[src/rtl/ucode_pkg.sv]
// ucode_pkg: widths, word-field positions, opcodes and FSM states shared by the microcode sequencer
package ucode_pkg;
  localparam int DATA_WIDTH = 46;
  localparam int SIZE       = 1024;
  localparam int ADDR_WIDTH = $clog2(SIZE);
  localparam int CTRL_WIDTH = DATA_WIDTH - 3 - ADDR_WIDTH;
  localparam int CTRL_LSB   = 0;
  localparam int CTRL_MSB   = CTRL_WIDTH - 1;
  localparam int IMM_LSB    = CTRL_WIDTH;
  localparam int IMM_MSB    = CTRL_WIDTH + ADDR_WIDTH - 1;
  localparam int OP_LSB     = IMM_MSB + 1;
  localparam int OP_MSB     = DATA_WIDTH - 1;
  localparam logic [2:0] OP_NEXT  = 3'b000;
  localparam logic [2:0] OP_JUMP  = 3'b001;
  localparam logic [2:0] OP_LDCNT = 3'b010;
  localparam logic [2:0] OP_LOOP  = 3'b011;
  localparam logic [2:0] OP_BRC   = 3'b100;
  localparam logic [2:0] OP_CALL  = 3'b101;
  localparam logic [2:0] OP_RET   = 3'b110;
  localparam logic [2:0] OP_HALT  = 3'b111;
  typedef enum logic {IDLE, RUN} state_e;
endpackage

[src/rtl/ucode_next_pc.sv]
// ucode_next_pc: combinational op decode and next-address / next-counter select
// Ports: op_i/imm_i fields of the current word, pc_i, cnt_i, cond_i in;
//        next_pc_o, cnt_next_o, halt_o out.
// UCODE_CALL_EN adds ret_i / ret_next_o and decodes CALL/RET (otherwise they act as NEXT).
module ucode_next_pc
  import ucode_pkg::*;
(
  input  logic [2:0]            op_i,
  input  logic [ADDR_WIDTH-1:0] imm_i,
  input  logic [ADDR_WIDTH-1:0] pc_i,
  input  logic [ADDR_WIDTH-1:0] cnt_i,
  input  logic                  cond_i,
`ifdef UCODE_CALL_EN
  input  logic [ADDR_WIDTH-1:0] ret_i,
  output logic [ADDR_WIDTH-1:0] ret_next_o,
`endif
  output logic [ADDR_WIDTH-1:0] next_pc_o,
  output logic [ADDR_WIDTH-1:0] cnt_next_o,
  output logic                  halt_o
);
  logic [ADDR_WIDTH-1:0] inc;
  logic                  loop_taken;
  logic                  take_imm;
  always_comb begin
    inc        = (pc_i == ADDR_WIDTH'(SIZE - 1)) ? '0 : pc_i + 1'b1;
    loop_taken = (op_i == OP_LOOP) && (cnt_i != '0);
    take_imm   = (op_i == OP_JUMP) || loop_taken || ((op_i == OP_BRC) && cond_i);
    halt_o     = op_i == OP_HALT;
    cnt_next_o = (op_i == OP_LDCNT) ? imm_i : loop_taken ? cnt_i - 1'b1 : cnt_i;
`ifdef UCODE_CALL_EN
    ret_next_o = (op_i == OP_CALL) ? inc : ret_i;
    next_pc_o  = (take_imm || op_i == OP_CALL) ? imm_i : (op_i == OP_RET) ? ret_i : inc;
`else
    next_pc_o  = take_imm ? imm_i : inc;
`endif
  end
endmodule

[src/rtl/ucode_sequencer.sv]
// ucode_sequencer: microcode sequencer issuing one control word per cycle from a registered-read store
// Ports: clk, reset_n (async, active-low); start_i/start_addr_i host start; stall_i, cond_i from datapath;
//        ucode_addr_o/ucode_data_i store read port; ctrl_valid_o, ctrl_o, pc_o, busy_o, done_o status.
// UCODE_CALL_EN enables CALL/RET with a one-level return register.
module ucode_sequencer
  import ucode_pkg::*;
(
  input  logic                  clk,
  input  logic                  reset_n,
  input  logic                  start_i,
  input  logic [ADDR_WIDTH-1:0] start_addr_i,
  input  logic                  stall_i,
  input  logic                  cond_i,
  output logic [ADDR_WIDTH-1:0] ucode_addr_o,
  input  logic [DATA_WIDTH-1:0] ucode_data_i,
  output logic                  ctrl_valid_o,
  output logic [CTRL_WIDTH-1:0] ctrl_o,
  output logic [ADDR_WIDTH-1:0] pc_o,
  output logic                  busy_o,
  output logic                  done_o
);
  state_e                state_q, state_d;
  logic [ADDR_WIDTH-1:0] pc_q, pc_d, cnt_q, cnt_d, next_pc, cnt_next;
  logic                  halt;
  logic                  retire;
`ifdef UCODE_CALL_EN
  logic [ADDR_WIDTH-1:0] ret_q, ret_d, ret_next;
`endif
  ucode_next_pc u_next_pc (
    .op_i       (ucode_data_i[OP_MSB:OP_LSB]),
    .imm_i      (ucode_data_i[IMM_MSB:IMM_LSB]),
    .pc_i       (pc_q),
    .cnt_i      (cnt_q),
    .cond_i     (cond_i),
`ifdef UCODE_CALL_EN
    .ret_i      (ret_q),
    .ret_next_o (ret_next),
`endif
    .next_pc_o  (next_pc),
    .cnt_next_o (cnt_next),
    .halt_o     (halt)
  );
  // Stalls re-present pc to the store so the registered data (and ctrl_o) hold still.
  always_comb begin
    busy_o       = state_q == RUN;
    pc_o         = pc_q;
    retire       = busy_o && !halt && !stall_i;
    ctrl_valid_o = busy_o && !halt;
    done_o       = busy_o && halt;
    ctrl_o       = ctrl_valid_o ? ucode_data_i[CTRL_MSB:CTRL_LSB] : '0;
    ucode_addr_o = !ctrl_valid_o ? start_addr_i : stall_i ? pc_q : next_pc;
    state_d      = busy_o ? (halt ? IDLE : RUN) : (start_i ? RUN : IDLE);
    pc_d         = retire ? next_pc : (!busy_o && start_i) ? start_addr_i : pc_q;
    cnt_d        = retire ? cnt_next : cnt_q;
`ifdef UCODE_CALL_EN
    ret_d        = retire ? ret_next : ret_q;
`endif
  end
  always_ff @(posedge clk or negedge reset_n) begin
    if (!reset_n) begin
      state_q <= IDLE;
      pc_q    <= '0;
      cnt_q   <= '0;
`ifdef UCODE_CALL_EN
      ret_q   <= '0;
`endif
    end else begin
      state_q <= state_d;
      pc_q    <= pc_d;
      cnt_q   <= cnt_d;
`ifdef UCODE_CALL_EN
      ret_q   <= ret_d;
`endif
    end
  end
endmodule

[config.mk]
export PLATFORM = asap7
export DESIGN_NAME = ucode_sequencer
export DESIGN_NICKNAME = d
export VERILOG_FILES = /design/src/rtl/ucode_pkg.sv /design/src/rtl/ucode_next_pc.sv /design/src/rtl/ucode_sequencer.sv
export SDC_FILE = /design/constraint.sdc
export NUM_CORES = 1
export LEC_CHECK = 0
export ABC_AREA = 1
export BUFFER_PORTS_ARGS = -buffer_cell BUFx2_ASAP7_75t_R
export CORE_MARGIN = 1.2
export CORE_UTILIZATION = 45
export CORNER = TC
export DETAILED_ROUTE_END_ITERATION = 12
export PLACE_DENSITY = 0.75
export SETUP_SLACK_MARGIN = 5.0
export SLEW_MARGIN = 20
export SYNTH_ARGS = -nofsm -noshare
export SYNTH_HDL_FRONTEND = slang
export SYNTH_HIERARCHICAL = 1
export SYNTH_MINIMUM_KEEP_SIZE = 0
export SYNTH_SLANG_ARGS = --single-unit
[constraint.sdc]
# times in ps, capacitances in fF
create_clock -name clk -period 828 [get_ports clk]
set_input_delay 82.8 -clock clk [delete_from_list [all_inputs] [get_ports clk]]
set_output_delay 82.8 -clock clk [all_outputs]
set_load 10 [all_outputs]
# After elaboration in Yosys (flattened, before gate mapping)
# Index checks and enable logic that the tools add are counted.
[word_totals] inputBits=61 output_inout_bits=56 ff_bits=21 elab_cells=38
[op_classes] n_eq_ne=6 n_reduce_logical=15 add_sub_neg=2 muxes=12
[ops] operator="10-bit 2-to-1 mux" count=8
[ops] operator="33-bit 2-to-1 mux" count=1
[ops] operator="10-bit by 1-bit adder with 10-bit output (second input constant)" count=1
[ops] operator="10-bit == test (second input constant)" count=1
[ops] operator="10-bit nonzero test" count=1
[ops] operator="10-bit by 1-bit subtractor with 10-bit output (second input constant)" count=1
[ops] operator="3-bit by 2-bit == test with 1-bit output (second input constant)" count=2
[ops] operator="3-bit == test (second input constant)" count=2
[ops] operator="1-bit logical AND" count=6
[ops] operator="2-bit nonzero test" count=2
[ops] operator="3-bit by 1-bit == test with 1-bit output (second input constant)" count=1
[ops] operator="1-bit logical NOT" count=3
[ops] operator="1-bit 2-to-1 mux" count=3
[ops] operator="1-bit logical OR" count=2
[ops] operator="2-bit AND reduction" count=1

# Longest topological paths before layout
# Gate-level depths: netlist of run 1.
[logic_depth] depth_word=7 depth_mapped=12 depth_no_buf=12

# Hierarchy
# Netlist of run 1, hierarchy kept.
[modules_own_cells] mod="ucode_sequencer" area_each_um2=24.830 seq_area_each_um2=7.961 cells_each=215 n_inst=1
[modules_own_cells] mod="ucode_next_pc" area_each_um2=12.991 seq_area_each_um2=0.000 cells_each=131 n_inst=1

# Worst setup path after synthesis of run 1
# No wires, ideal clock.
[synth_path] path_type="register to output" from="reg cnt_q[4]" to="out ucode_addr_o[4]" arrival_time_ps=363.8 n_path_buf=0 setup_slack_ps=381.4 path_stages_with_launch=12 required_time_ps=745.2 cell_sequence="DFFASRHQNx1 -> INVx1 -> NOR2x2 -> NAND2x1 -> NOR2x2 -> AOI21x1 -> NOR2x2 -> INVx3 -> OAI21x1 -> INVx1 -> NOR2x1 -> AO21x1"
[synth_via] elab_chain_cells=7
[synth_rtl] item="start, declared" line="ucode_sequencer.sv:23" rtl="logic [ADDR_WIDTH-1:0] pc_q, pc_d, cnt_q, cnt_d, next_pc, cnt_next;"
[synth_rtl] item="start signal, assigned" line="ucode_sequencer.sv:70" rtl="cnt_q <= cnt_d;"
[synth_rtl] item="10-bit nonzero test" line="ucode_next_pc.sv:26" rtl="loop_taken = (op_i == OP_LOOP) && (cnt_i != '0);"
[synth_rtl] item="1-bit logical AND" line="ucode_next_pc.sv:26"
[synth_rtl] item="1-bit logical OR (2 in series)" line="ucode_next_pc.sv:27" rtl="take_imm = (op_i == OP_JUMP) || loop_taken || ((op_i == OP_BRC) && cond_i);"
[synth_rtl] item="10-bit 2-to-1 mux" line="ucode_next_pc.sv:34" rtl="next_pc_o = take_imm ? imm_i : inc;"
[synth_rtl] item="net next_pc[4]" line="ucode_sequencer.sv:23"
[synth_rtl] item="10-bit 2-to-1 mux (2 in series)" line="ucode_sequencer.sv:51" rtl="ucode_addr_o = !ctrl_valid_o ? start_addr_i : stall_i ? pc_q : next_pc;"
[synth_rtl] item="end, declared" line="ucode_sequencer.sv:14" rtl="output logic [ADDR_WIDTH-1:0] ucode_addr_o,"
# The timed path passes the listed nets, and every way through them passes these cells.

# Worst setup path in the final report of run 1
[layout_path] from="reg cnt_q[1]" to="out ucode_addr_o[8]"
# Same word-level chain as after synthesis.

==> results of run 1 <==
per-stage QoR:
| stage | cells | setup slack [ps] |
|---|---|---|
| 3_5_place_dp | 532 | 282 |
| 6_report | 536 | 228 |
| 4_1_cts | 536 | 226 |
| 5_1_grt | 536 | 206 |
| 3_3_place_gp | 532 | 288 |
| 2_1_floorplan | 366 | 381 |
power groups by stage:
| stage | Sequential, uW | Clock [uW] | Combinational (uW) |
|---|---|---|---|
| floorplan | 56.8 | 0 | 291 |
| global placement | 58.6 | 0 | 330 |
| detailed placement | 58.8 | 0 | 332 |
| CTS | 57.6 | 15.1 | 333 |
| global route | 58.3 | 15.6 | 344 |
| finish | 57.5 | 14.8 | 332 |
logic make-up after synthesis:
family | count (synthesis) | synth area share
AOI/OAI and AO/OA | 92 | 0.253
other | 1 | 0.00116
buffers and inverters | 69 | 0.0998
and+or+nand+nor | 152 | 0.389
DFF | 21 | 0.210
xor gates and xnor gates | 11 | 0.0466
final timing paths:
| kind | slack, ps | end | start | depth (start not counted) |
|---|---|---|---|---|
| min reg2reg | 75 | cnt_q[9] | cnt_q[9] | 2 |
| min | 40 | cnt_q[2] | reset_n | 1 |
| max reg2reg | 388 | pc_o[7] | cnt_q[1] | 12 |
| min in group clk | 66 | pc_o[1] | start_addr_i[1] | 5 |
| max in group asynchronous | 763 | pc_o[7] | reset_n | 1 |
| max | 228 | ucode_addr_o[8] | cnt_q[1] | 12 |
metal layers:
layer  vias up  wire length, um  GRT usage
M1        1299                -          -
M2        1605              336      0.180
M3         213              395      0.147
M4          60              120     0.0405
M5           0               48     0.0269
M6           0                0          0
M7           -                0          0
cells in the mapped netlist:
cell type and instances:
XOR2x2 9, DFFASRHQNx1 21, NOR3x1 1, OAI22x1 1
OAI21x1 34, AND2x2 46, INVx1 51, NOR2x2 15
INVx3 1, TIEHIx1 1, BUFx12f 1, BUFx3 4
NAND2x1 31, NAND2x2 8, NOR2x1 41, AOI21x1 11
AO21x1 45, BUFx2 11, AO31x2 1, INVx2 1
XNOR2x2 2, AND3x1 10
registers in the layout, summed over array words and instances (netlist names):
| name | flops |
|---|---|
| pc_o | 10 |
| cnt_q | 10 |
| busy_o | 1 |
final cells by class:
class / instances / share of cell area
multi-input combinational: 255 / 0.543
timing repair buffer: 116 / 0.176
sequential: 21 / 0.166
inverter: 53 / 0.0493
tap: 66 / 0.0401
tie: 21 / 0.0192
clock buffer: 4 / 0.00608
critical path, cell delays in order, from the launching register on:
cell and delay (ps):
DFFASRHQNx1 71, INVx1 31, NOR2x2 25, NAND2x2 25
NOR2x2 20, AOI21x1 87, NOR2x2 65, INVx3 34
OAI21x1 14, INVx1 13, NOR2x1 16, AO21x1 26
BUFx2 35
==> metrics.cfg, run 1 <==
[run_status]
outcome = finished clean

[hold_path]
min_path_type = in -> async

[clocking]
cts.sinks = 21
clock_latency_ps = 49
clk_pin_slew_ps = 39
cts-resized-gates = 0
root_buffer = BUFx2
post_cts_hold_buffer_count = 0
post_cts.repair.setup_buffers = 0
cts_tree = built
clk_path_buf_depth = 2
htreeDepth = 1
cts_buffers = 3

[sta]
rsz0062_at_grt = false
setup_viol_count_final = 0
maxSlewViolCount = 0
finClkSkew_ps = 3.97
layout_min_cycle_time_ps = 600
hold_violations = 0
fin_crit_sh = 0.725
hold_ws_ps = 39.7
relSlewSlack = 0.263
worstMarginPinSlew_ps = 236
setup_tns_ps = 0
clock.fmax_mhz = 1670

[placement]
io_buffers = 116
placed_area_sq_um = 47.7
dp_hpwl_um = 736
gp_congestion = 0.531

[power_and_ir_drop]
swShare = 0.587
p_seq_frac = 0.142
power.density_nw_per_um2 = 8420
pwr-share-comb = 0.821
vdd_drop_max_mv = 2.12
intPower_uw = 167
power_switching_uw = 237
power.total_uw = 404
p_leak_uw = 0.0344
pwr-share-clk = 0.037

[synth]
synthTopCellsByArea = DFFASRHQNx1, AND2x2, OAI21x1
syn_inst = 346
syn_avg_cell_area_sq_um = 0.109
synth_area_sq_um = 37.8
ys_seq_elements = 21
synth.top_cell.area_share = 0.210
ys_seq_area_frac = 0.210
yosys_warnings = 33
ys_types = 22
synth_top_cell_by_area = DFFASRHQNx1

[flow_run]
cap_violations = 0

[grt]
grt_pass1_wl_um = 1440
grt_pass1_vias = 3120
grt_usage = 0.0802
overflow = 0
grt_max_degree = 47

[finish]
area_delta_synth_final_pct = 26.8
seq_area_sq_um = 7.96
multi_input_area_sq_um = 26.0
fin_nets = 532
layout_common_cells = BUFx2, INVx1, AND2x2
drive_above_1_share = 0.432
final_common_cell = BUFx2
fillerInstances = 488
finish.utilization = 0.593
fin_area_sq_um = 48.0
n_antenna_cell = 0

[critical_path]
worstSetupEndpointType = primary output
cp.required_ps = 745
path_max_fanout = 19
critPathLaunchType = flip-flop
critical_path_class = reg -> out
worstPathArrival_ps = 518

[floorplanning]
die_h_um = 11.6
die-area_sq_um = 134
row_count = 33
io_pins = 117
core_area_sq_um = 80.8
die_w_um = 11.6
start_util = 0.468

[detailed_routing]
first_pass_iters = 3
post-route-drc-count = 0
wl_per_cell_um = 1.68
drtIter0Drc = 43
num_vias = 3177
ant_nets = 0
viasPerCell = 5.93
wl_um = 901

Note: power is estimated with default switching activity, not from simulation.
==> run 2: changes to the inputs <==
Settings changed: ABC_AREA 1 to 0, PLACE_DENSITY 0.75 to 0.76.
Clock period 828 ps to 590 ps, I/O delays scaled along.
==> metrics.cfg, run 2 <==
[critical_path]
worstPathBufferInverterCount = 2  ; -2
crit_path_cell_trace = INVx1, OR4x1, OR3x2, NAND2x2, NAND2x1, AO21x2, OR2x2, OA211x2, AO21x2, BUFx2
cp.required_ps = 531  ; -214 ps
reg2reg_to = pc_o[3]
critical_path_class = reg -> out
path_max_fanout = 13  ; -6
critPathLaunchType = flip-flop
slowest_stage = OR4x1
cp.depth = 10  ; -2
path_delay_family = simple AND/OR/NAND/NOR gates
crit_path_start = cnt_q[1]
worstSetupEndpointType = primary output
timing.rr.start = cnt_q[1]
worstPathArrival_ps = 479  ; -39 ps
path_common_cell = AO21x2
reg2reg_depth = 8  ; -4
slowest_delay_ps = 65  ; -23 ps
worstSetupEndpoint = ucode_addr_o[3]
reg2reg_slack_ps = 239  ; -149 ps

[detailed_routing]
wl_um = 896  ; -0.55%
num_vias = 3141  ; -1.1%
drtIter0Drc = 82  ; +91%
post-route-drc-count = 0  ; unchanged
wl_per_cell_um = 1.87  ; +11%
ant_nets = 0  ; unchanged
first_pass_iters = 4  ; +1
viasPerCell = 6.56  ; +11%

[clocking]
clock_latency_ps = 49  ; about the same
root_buffer = BUFx2
htreeDepth = 1  ; unchanged
post_cts.repair.setup_buffers = 0  ; unchanged
cts_buffers = 3  ; unchanged
cts-resized-gates = 0  ; unchanged
post_cts_hold_buffer_count = 0  ; unchanged
clk_pin_slew_ps = 40  ; about the same
clk_path_buf_depth = 2  ; unchanged
cts.sinks = 21  ; unchanged
cts_tree = built

[synth]
synth_flop_cell = DFFASRHQNx1
yosysMostFrequentCell = AND2x2
ys_types = 36  ; +64%
synth_top_cell_by_area = DFFASRHQNx1
synth_common_cells = AND2x2, INVx1, AND3x1
async_flop_share = 1.00  ; unchanged
synth_area_sq_um = 35.0  ; -7.5%
ys_seq_area_frac = 0.228  ; +0.0171
yosys_warnings = 33  ; unchanged
syn_inst = 295  ; -15%
syn_avg_cell_area_sq_um = 0.119  ; +8.5%
synth.top_cell.area_share = 0.228  ; +0.0171
synthTopCellsByArea = DFFASRHQNx1, AND2x2, AND3x1
ys_seq_elements = 21  ; unchanged

[floorplanning]
die-area_sq_um = 126  ; -6.0%
core_area_sq_um = 75.6  ; -6.5%
die_h_um = 11.2  ; -3.0%
start_util = 0.463  ; -0.00513
row_count = 32  ; -3.0%
die_w_um = 11.2  ; -3.0%
io_pins = 117  ; unchanged

[power_and_ir_drop]
p_seq_frac = 0.145  ; +0.003
power.density_nw_per_um2 = 12000  ; +43%
power_switching_uw = 285  ; +20%
swShare = 0.531  ; -0.0562
vdd_drop_max_mv = 3.82  ; +80%
pwr-share-clk = 0.049  ; +0.012
pwr-share-comb = 0.806  ; -0.015
p_leak_uw = 0.0338  ; -1.6%
intPower_uw = 251  ; +51%

[sta]
layout_min_cycle_time_ps = 538
finClkSkew_ps = 5.02  ; +1.05 ps
hold_violations = 0  ; unchanged
rsz0062_at_grt = false
relSlewSlack = 0.509  ; +0.246
hold_ws_ps = 14.2  ; -25.6 ps
setup_tns_ps = 0  ; unchanged
worstMarginPinSlew_ps = 157  ; -78.8 ps
setup_viol_count_final = 0  ; unchanged
clock.fmax_mhz = 1860
fin_crit_sh = 0.912
maxSlewViolCount = 0  ; unchanged

[placement]
gp_congestion = 0.602  ; +13%
io_buffers = 116  ; unchanged
dp_hpwl_um = 724  ; -1.6%
place_inst = 475  ; -11%

[grt]
grt_usage = 0.0863  ; +0.00605
grt_max_degree = 54  ; +15%
overflow = 0  ; unchanged
grt_pass1_wl_um = 1420  ; -2.0%
grt_pass1_vias = 2939  ; -5.8%

[finish]
fillerInstances = 433  ; -11%
fin_nets = 477  ; -10%
drive_above_1_share = 0.619  ; +0.187
finish.utilization = 0.589  ; -0.00394
area_delta_synth_final_pct = 27.3
finalNonFillerCells = 479  ; -11%
n_antenna_cell = 0  ; unchanged
seq_area_sq_um = 7.96  ; unchanged
final_common_cell = BUFx2
multi_input_area_sq_um = 23.4  ; -10%
layout_common_cells = BUFx2, AND2x2, INVx1

[run_status]
outcome = finished clean

[hold_path]
min_path_type = in -> async

[flow_run]
cap_violations = 0  ; unchanged

## run 2: cell count changes in the layout (fill, tap and decap cells not counted), sizes merged, moves of 9 or more
cell / previous run / this run
OR2: 0 / 14
AO221: 0 / 10
OA31: 0 / 9
INV: 53 / 33
NAND2: 39 / 9
OA21: 0 / 10
AND3: 10 / 29
NOR2: 56 / 2
AO21: 45 / 29
OAI21: 34 / 3
AOI21: 11 / 0
AND2: 46 / 70
## run 2: final cells by class
class	instances	area share
clock buffers	4	0.00949
inverters	33	0.0337
multi-input cells	220	0.526
flip-flops and latches	21	0.179
well taps	64	0.0419
tie cells	21	0.0206
repair buffers	116	0.190
## run 2: layer usage
layer  up-vias  wire length (um)  track usage
M3         243               423        0.169
M6           0                 0            0
M4          81                84       0.0218
M2        1613               319        0.188
M5           0                70       0.0429
M1        1204                 -            -
M7           -                 0            0
## run 2: worst min path at each step
stage               cells past startpoint     start  slack [ps]        to
global placement                        2  cnt_q[2]          73  cnt_q[2]
finish                                  1   reset_n          14   pc_o[3]
floorplan                               0   reset_n          38    busy_o
CTS                                     1   reset_n          16   pc_o[3]
global route                            1   reset_n          15   pc_o[3]
detailed placement                      2  cnt_q[2]          74  cnt_q[2]
## run 2: power by group through the flow
stage / clock network (uW) / registers, uW / logic [uW]
2_1_floorplan: 0 / 76.7 / 386
3_3_place_gp: 0 / 79.5 / 430
3_5_place_dp: 0 / 79.7 / 432
4_1_cts: 26.1 / 78.0 / 433
5_1_grt: 27.5 / 79.0 / 447
6_report: 26.1 / 77.9 / 432
## run 2: cell families (layout without fill, tap and decap cells)
logic type,after synthesis,count (layout),synth area share
AOI/OAI and AO/OA,65,65,0.233
xor gates and xnor gates,15,15,0.0688
buffers and inverters,53,153,0.102
DFF,21,21,0.228
other,1,21,0.00125
and+or+nand+nor,140,140,0.368
## run 2: stage by stage
step	cell area (sq um)	power (uW)	setup slack [ps]
CTS	44.5	537	54.7
global placement	44.1	509	122
floorplan	35.9	463	167
detailed placement	44.1	512	115
global route	44.5	554	35.4
finish	44.5	536	52.0
==> run 3: changes to the inputs <==
--- a/config.mk
+++ b/config.mk
@@ -10,6 +10,6 @@
 export CORE_MARGIN = 1.2
-export CORE_UTILIZATION = 45
+export CORE_UTILIZATION = 48
 export CORNER = TC
 export DETAILED_ROUTE_END_ITERATION = 12
-export PLACE_DENSITY = 0.76
+export PLACE_DENSITY = 0.8
 export SETUP_SLACK_MARGIN = 5.0
==> constraint.sdc (replaced) <==
# times in ps, capacitances in fF
create_clock -name clk -period 590 [get_ports clk]
set_input_delay 118 -clock clk [delete_from_list [all_inputs] [get_ports clk]]
set_output_delay 118 -clock clk [all_outputs]
set_load 10 [all_outputs]
==> metrics.cfg, run 3 (synthesized netlist as in run 2, its figures left out) <==
[run_status]
outcome = finished clean

[flow_run]
cap_violations = 0  ; unchanged

[placement]
dp_hpwl_um = 737  ; +1.8%
io_buffers = 116  ; unchanged
gp_congestion = 0.544  ; -9.7%
pre_cts_ws_ps = 56.9  ; -57.8 ps

[finish]
area_delta_synth_final_pct = 27.7
n_antenna_cell = 0  ; unchanged
layout_common_cells = BUFx2, AND2x2, INVx1
fillerInstances = 399  ; -7.9%
fin_nets = 480  ; +0.63%
final_common_cell = BUFx2
drive_above_1_share = 0.624  ; +0.00512

[clocking]
clk_pin_slew_ps = 36  ; -4 ps
cts_buffers = 3  ; unchanged
root_buffer = BUFx2
clock_latency_ps = 48  ; -2 ps
htreeDepth = 1  ; unchanged
post_cts_hold_buffer_count = 0  ; unchanged
cts.sinks = 21  ; unchanged
cts-resized-gates = 0  ; unchanged
cts_tree = built
clk_path_buf_depth = 2  ; unchanged
post_cts.repair.setup_buffers = 0  ; unchanged

[hold_path]
min_path_type = reg -> reg
min_from = cnt_q[2]

[power_and_ir_drop]
pwr-share-clk = 0.037  ; -0.012
vdd_drop_max_mv = 2.94  ; -23%
intPower_uw = 249  ; -1.0%
power_switching_uw = 285  ; +0.14%
p_leak_uw = 0.0340  ; +0.60%
p_seq_frac = 0.141  ; -0.004
swShare = 0.534  ; +0.00296
power.density_nw_per_um2 = 12000  ; -0.71%
pwr-share-comb = 0.822  ; +0.016

[floorplanning]
io_pins = 117  ; unchanged
die_w_um = 10.9  ; -2.5%
core_area_sq_um = 71.0  ; -6.1%
start_util = 0.493  ; +0.0301
die-area_sq_um = 120  ; -4.9%
die_h_um = 10.9  ; -2.5%
row_count = 31  ; -3.1%

[detailed_routing]
drtIter0Drc = 61  ; -26%
post-route-drc-count = 0  ; unchanged
first_pass_iters = 3  ; -1
routed-wl-m4_um = 115  ; +37%
m2Wirelength_um = 343  ; +7.5%
num_vias = 3130  ; -0.35%
wl_per_cell_um = 1.88  ; +0.68%
viasPerCell = 6.52  ; -0.56%
highest_layer = M5
ant_nets = 0  ; unchanged
m3_length_um = 411  ; -2.8%
wl_um = 904  ; +0.89%

[grt]
grt_pass1_wl_um = 1440  ; +1.8%
grt_usage = 0.0900  ; +0.00370
grt_max_degree = 54  ; unchanged
overflow = 0  ; unchanged
grt_pass1_vias = 2890  ; -1.7%

[sta]
layout_min_cycle_time_ps = 570  ; +31.8 ps
setup_viol_count_final = 0  ; unchanged
relSlewSlack = 0.514  ; +0.00505
hold_ws_ps = 73.0  ; +58.8 ps
worstMarginPinSlew_ps = 155  ; -1.61 ps
fin_crit_sh = 0.966  ; +0.0540
hold_violations = 0  ; unchanged
setup_tns_ps = 0  ; unchanged
fin_ws_ps = 20.2  ; -31.8 ps
clock.fmax_mhz = 1750  ; -5.6%
finClkSkew_ps = 4.06  ; -0.962 ps
maxSlewViolCount = 0  ; unchanged
rsz0062_at_grt = false

[critical_path]
critical_path_class = reg -> out
timing.rr.start = cnt_q[4]
slowest_delay_ps = 60  ; -5 ps
cp.required_ps = 472  ; -59 ps
worstSetupEndpointType = primary output
worstPathArrival_ps = 452  ; -27 ps
critPathLaunchType = flip-flop
crit_path_cell_trace = INVx1, OR4x2, OR3x2, NAND2x2, NAND2x2, AO21x2, OR2x2, OA211x2, AO21x2, BUFx2
crit_path_start = cnt_q[4]
slowest_stage = DFFASRHQNx1
path_max_fanout = 13  ; unchanged

run 3: cell types whose count changed in the layout (fill, tap and decap cells not counted), sizes merged:
cell / previous run / this run
BUF: 120 / 123
run 3: worst max-delay path, delay by kind of cell (launching register included):
family	cells	cell delay, ps
buf+inv	2	60
flops	1	60
compound gates	3	95
simple gates	5	185
run 3: cell type report:
| type | count | area, sq um | area share |
|---|---|---|---|
| Tap cell | 62 | 1.81 | 0.0405 |
| Sequential cell | 21 | 7.96 | 0.178 |
| Clock buffer | 4 | 0.292 | 0.00653 |
| Timing Repair Buffer | 119 | 8.72 | 0.195 |
| Tie cell | 21 | 0.919 | 0.0206 |
| Inverter | 33 | 1.50 | 0.0336 |
| Multi-Input combinational cell | 220 | 23.5 | 0.525 |
run 3: power groups by stage:
stage / registers, uW / logic [uW] / clock network, uW
global placement: 76.3 / 436 / 0
floorplan: 76.7 / 386 / 0
global route: 75.9 / 454 / 21.4
finish: 75.1 / 439 / 19.9
detailed placement: 76.8 / 439 / 0
CTS: 75.2 / 440 / 20.1
run 3: path summary, 6_finish.rpt:
path                                   end  slack, ps  depth (start not counted)
setup / recovery           ucode_addr_o[3]         20                         10
hold / removal                    cnt_q[2]         73                          2
setup reg to reg                   pc_o[3]        258                          8
hold reg to reg                   cnt_q[2]         73                          2
max in group asynchronous          pc_o[4]        487                          1
min in group asynchronous         cnt_q[3]         74                          1
run 3: per-layer routing:
layer,global-route usage,vias to the layer above
M7,0,-
M6,0,0
M5,0.0212,0
M4,0.0327,39
M3,0.168,240
M2,0.216,1641
M1,-,1210
run 3: per-stage QoR:
stage	power, uW	cell area [sq um]	instances	utilization
detailed placement	516	44.3	476	0.625
global placement	513	44.3	476	0.625
global route	551	44.7	480	0.630
floorplan	463	35.9	315	-
CTS	535	44.6	480	0.629
finish	534	44.7	480	0.630
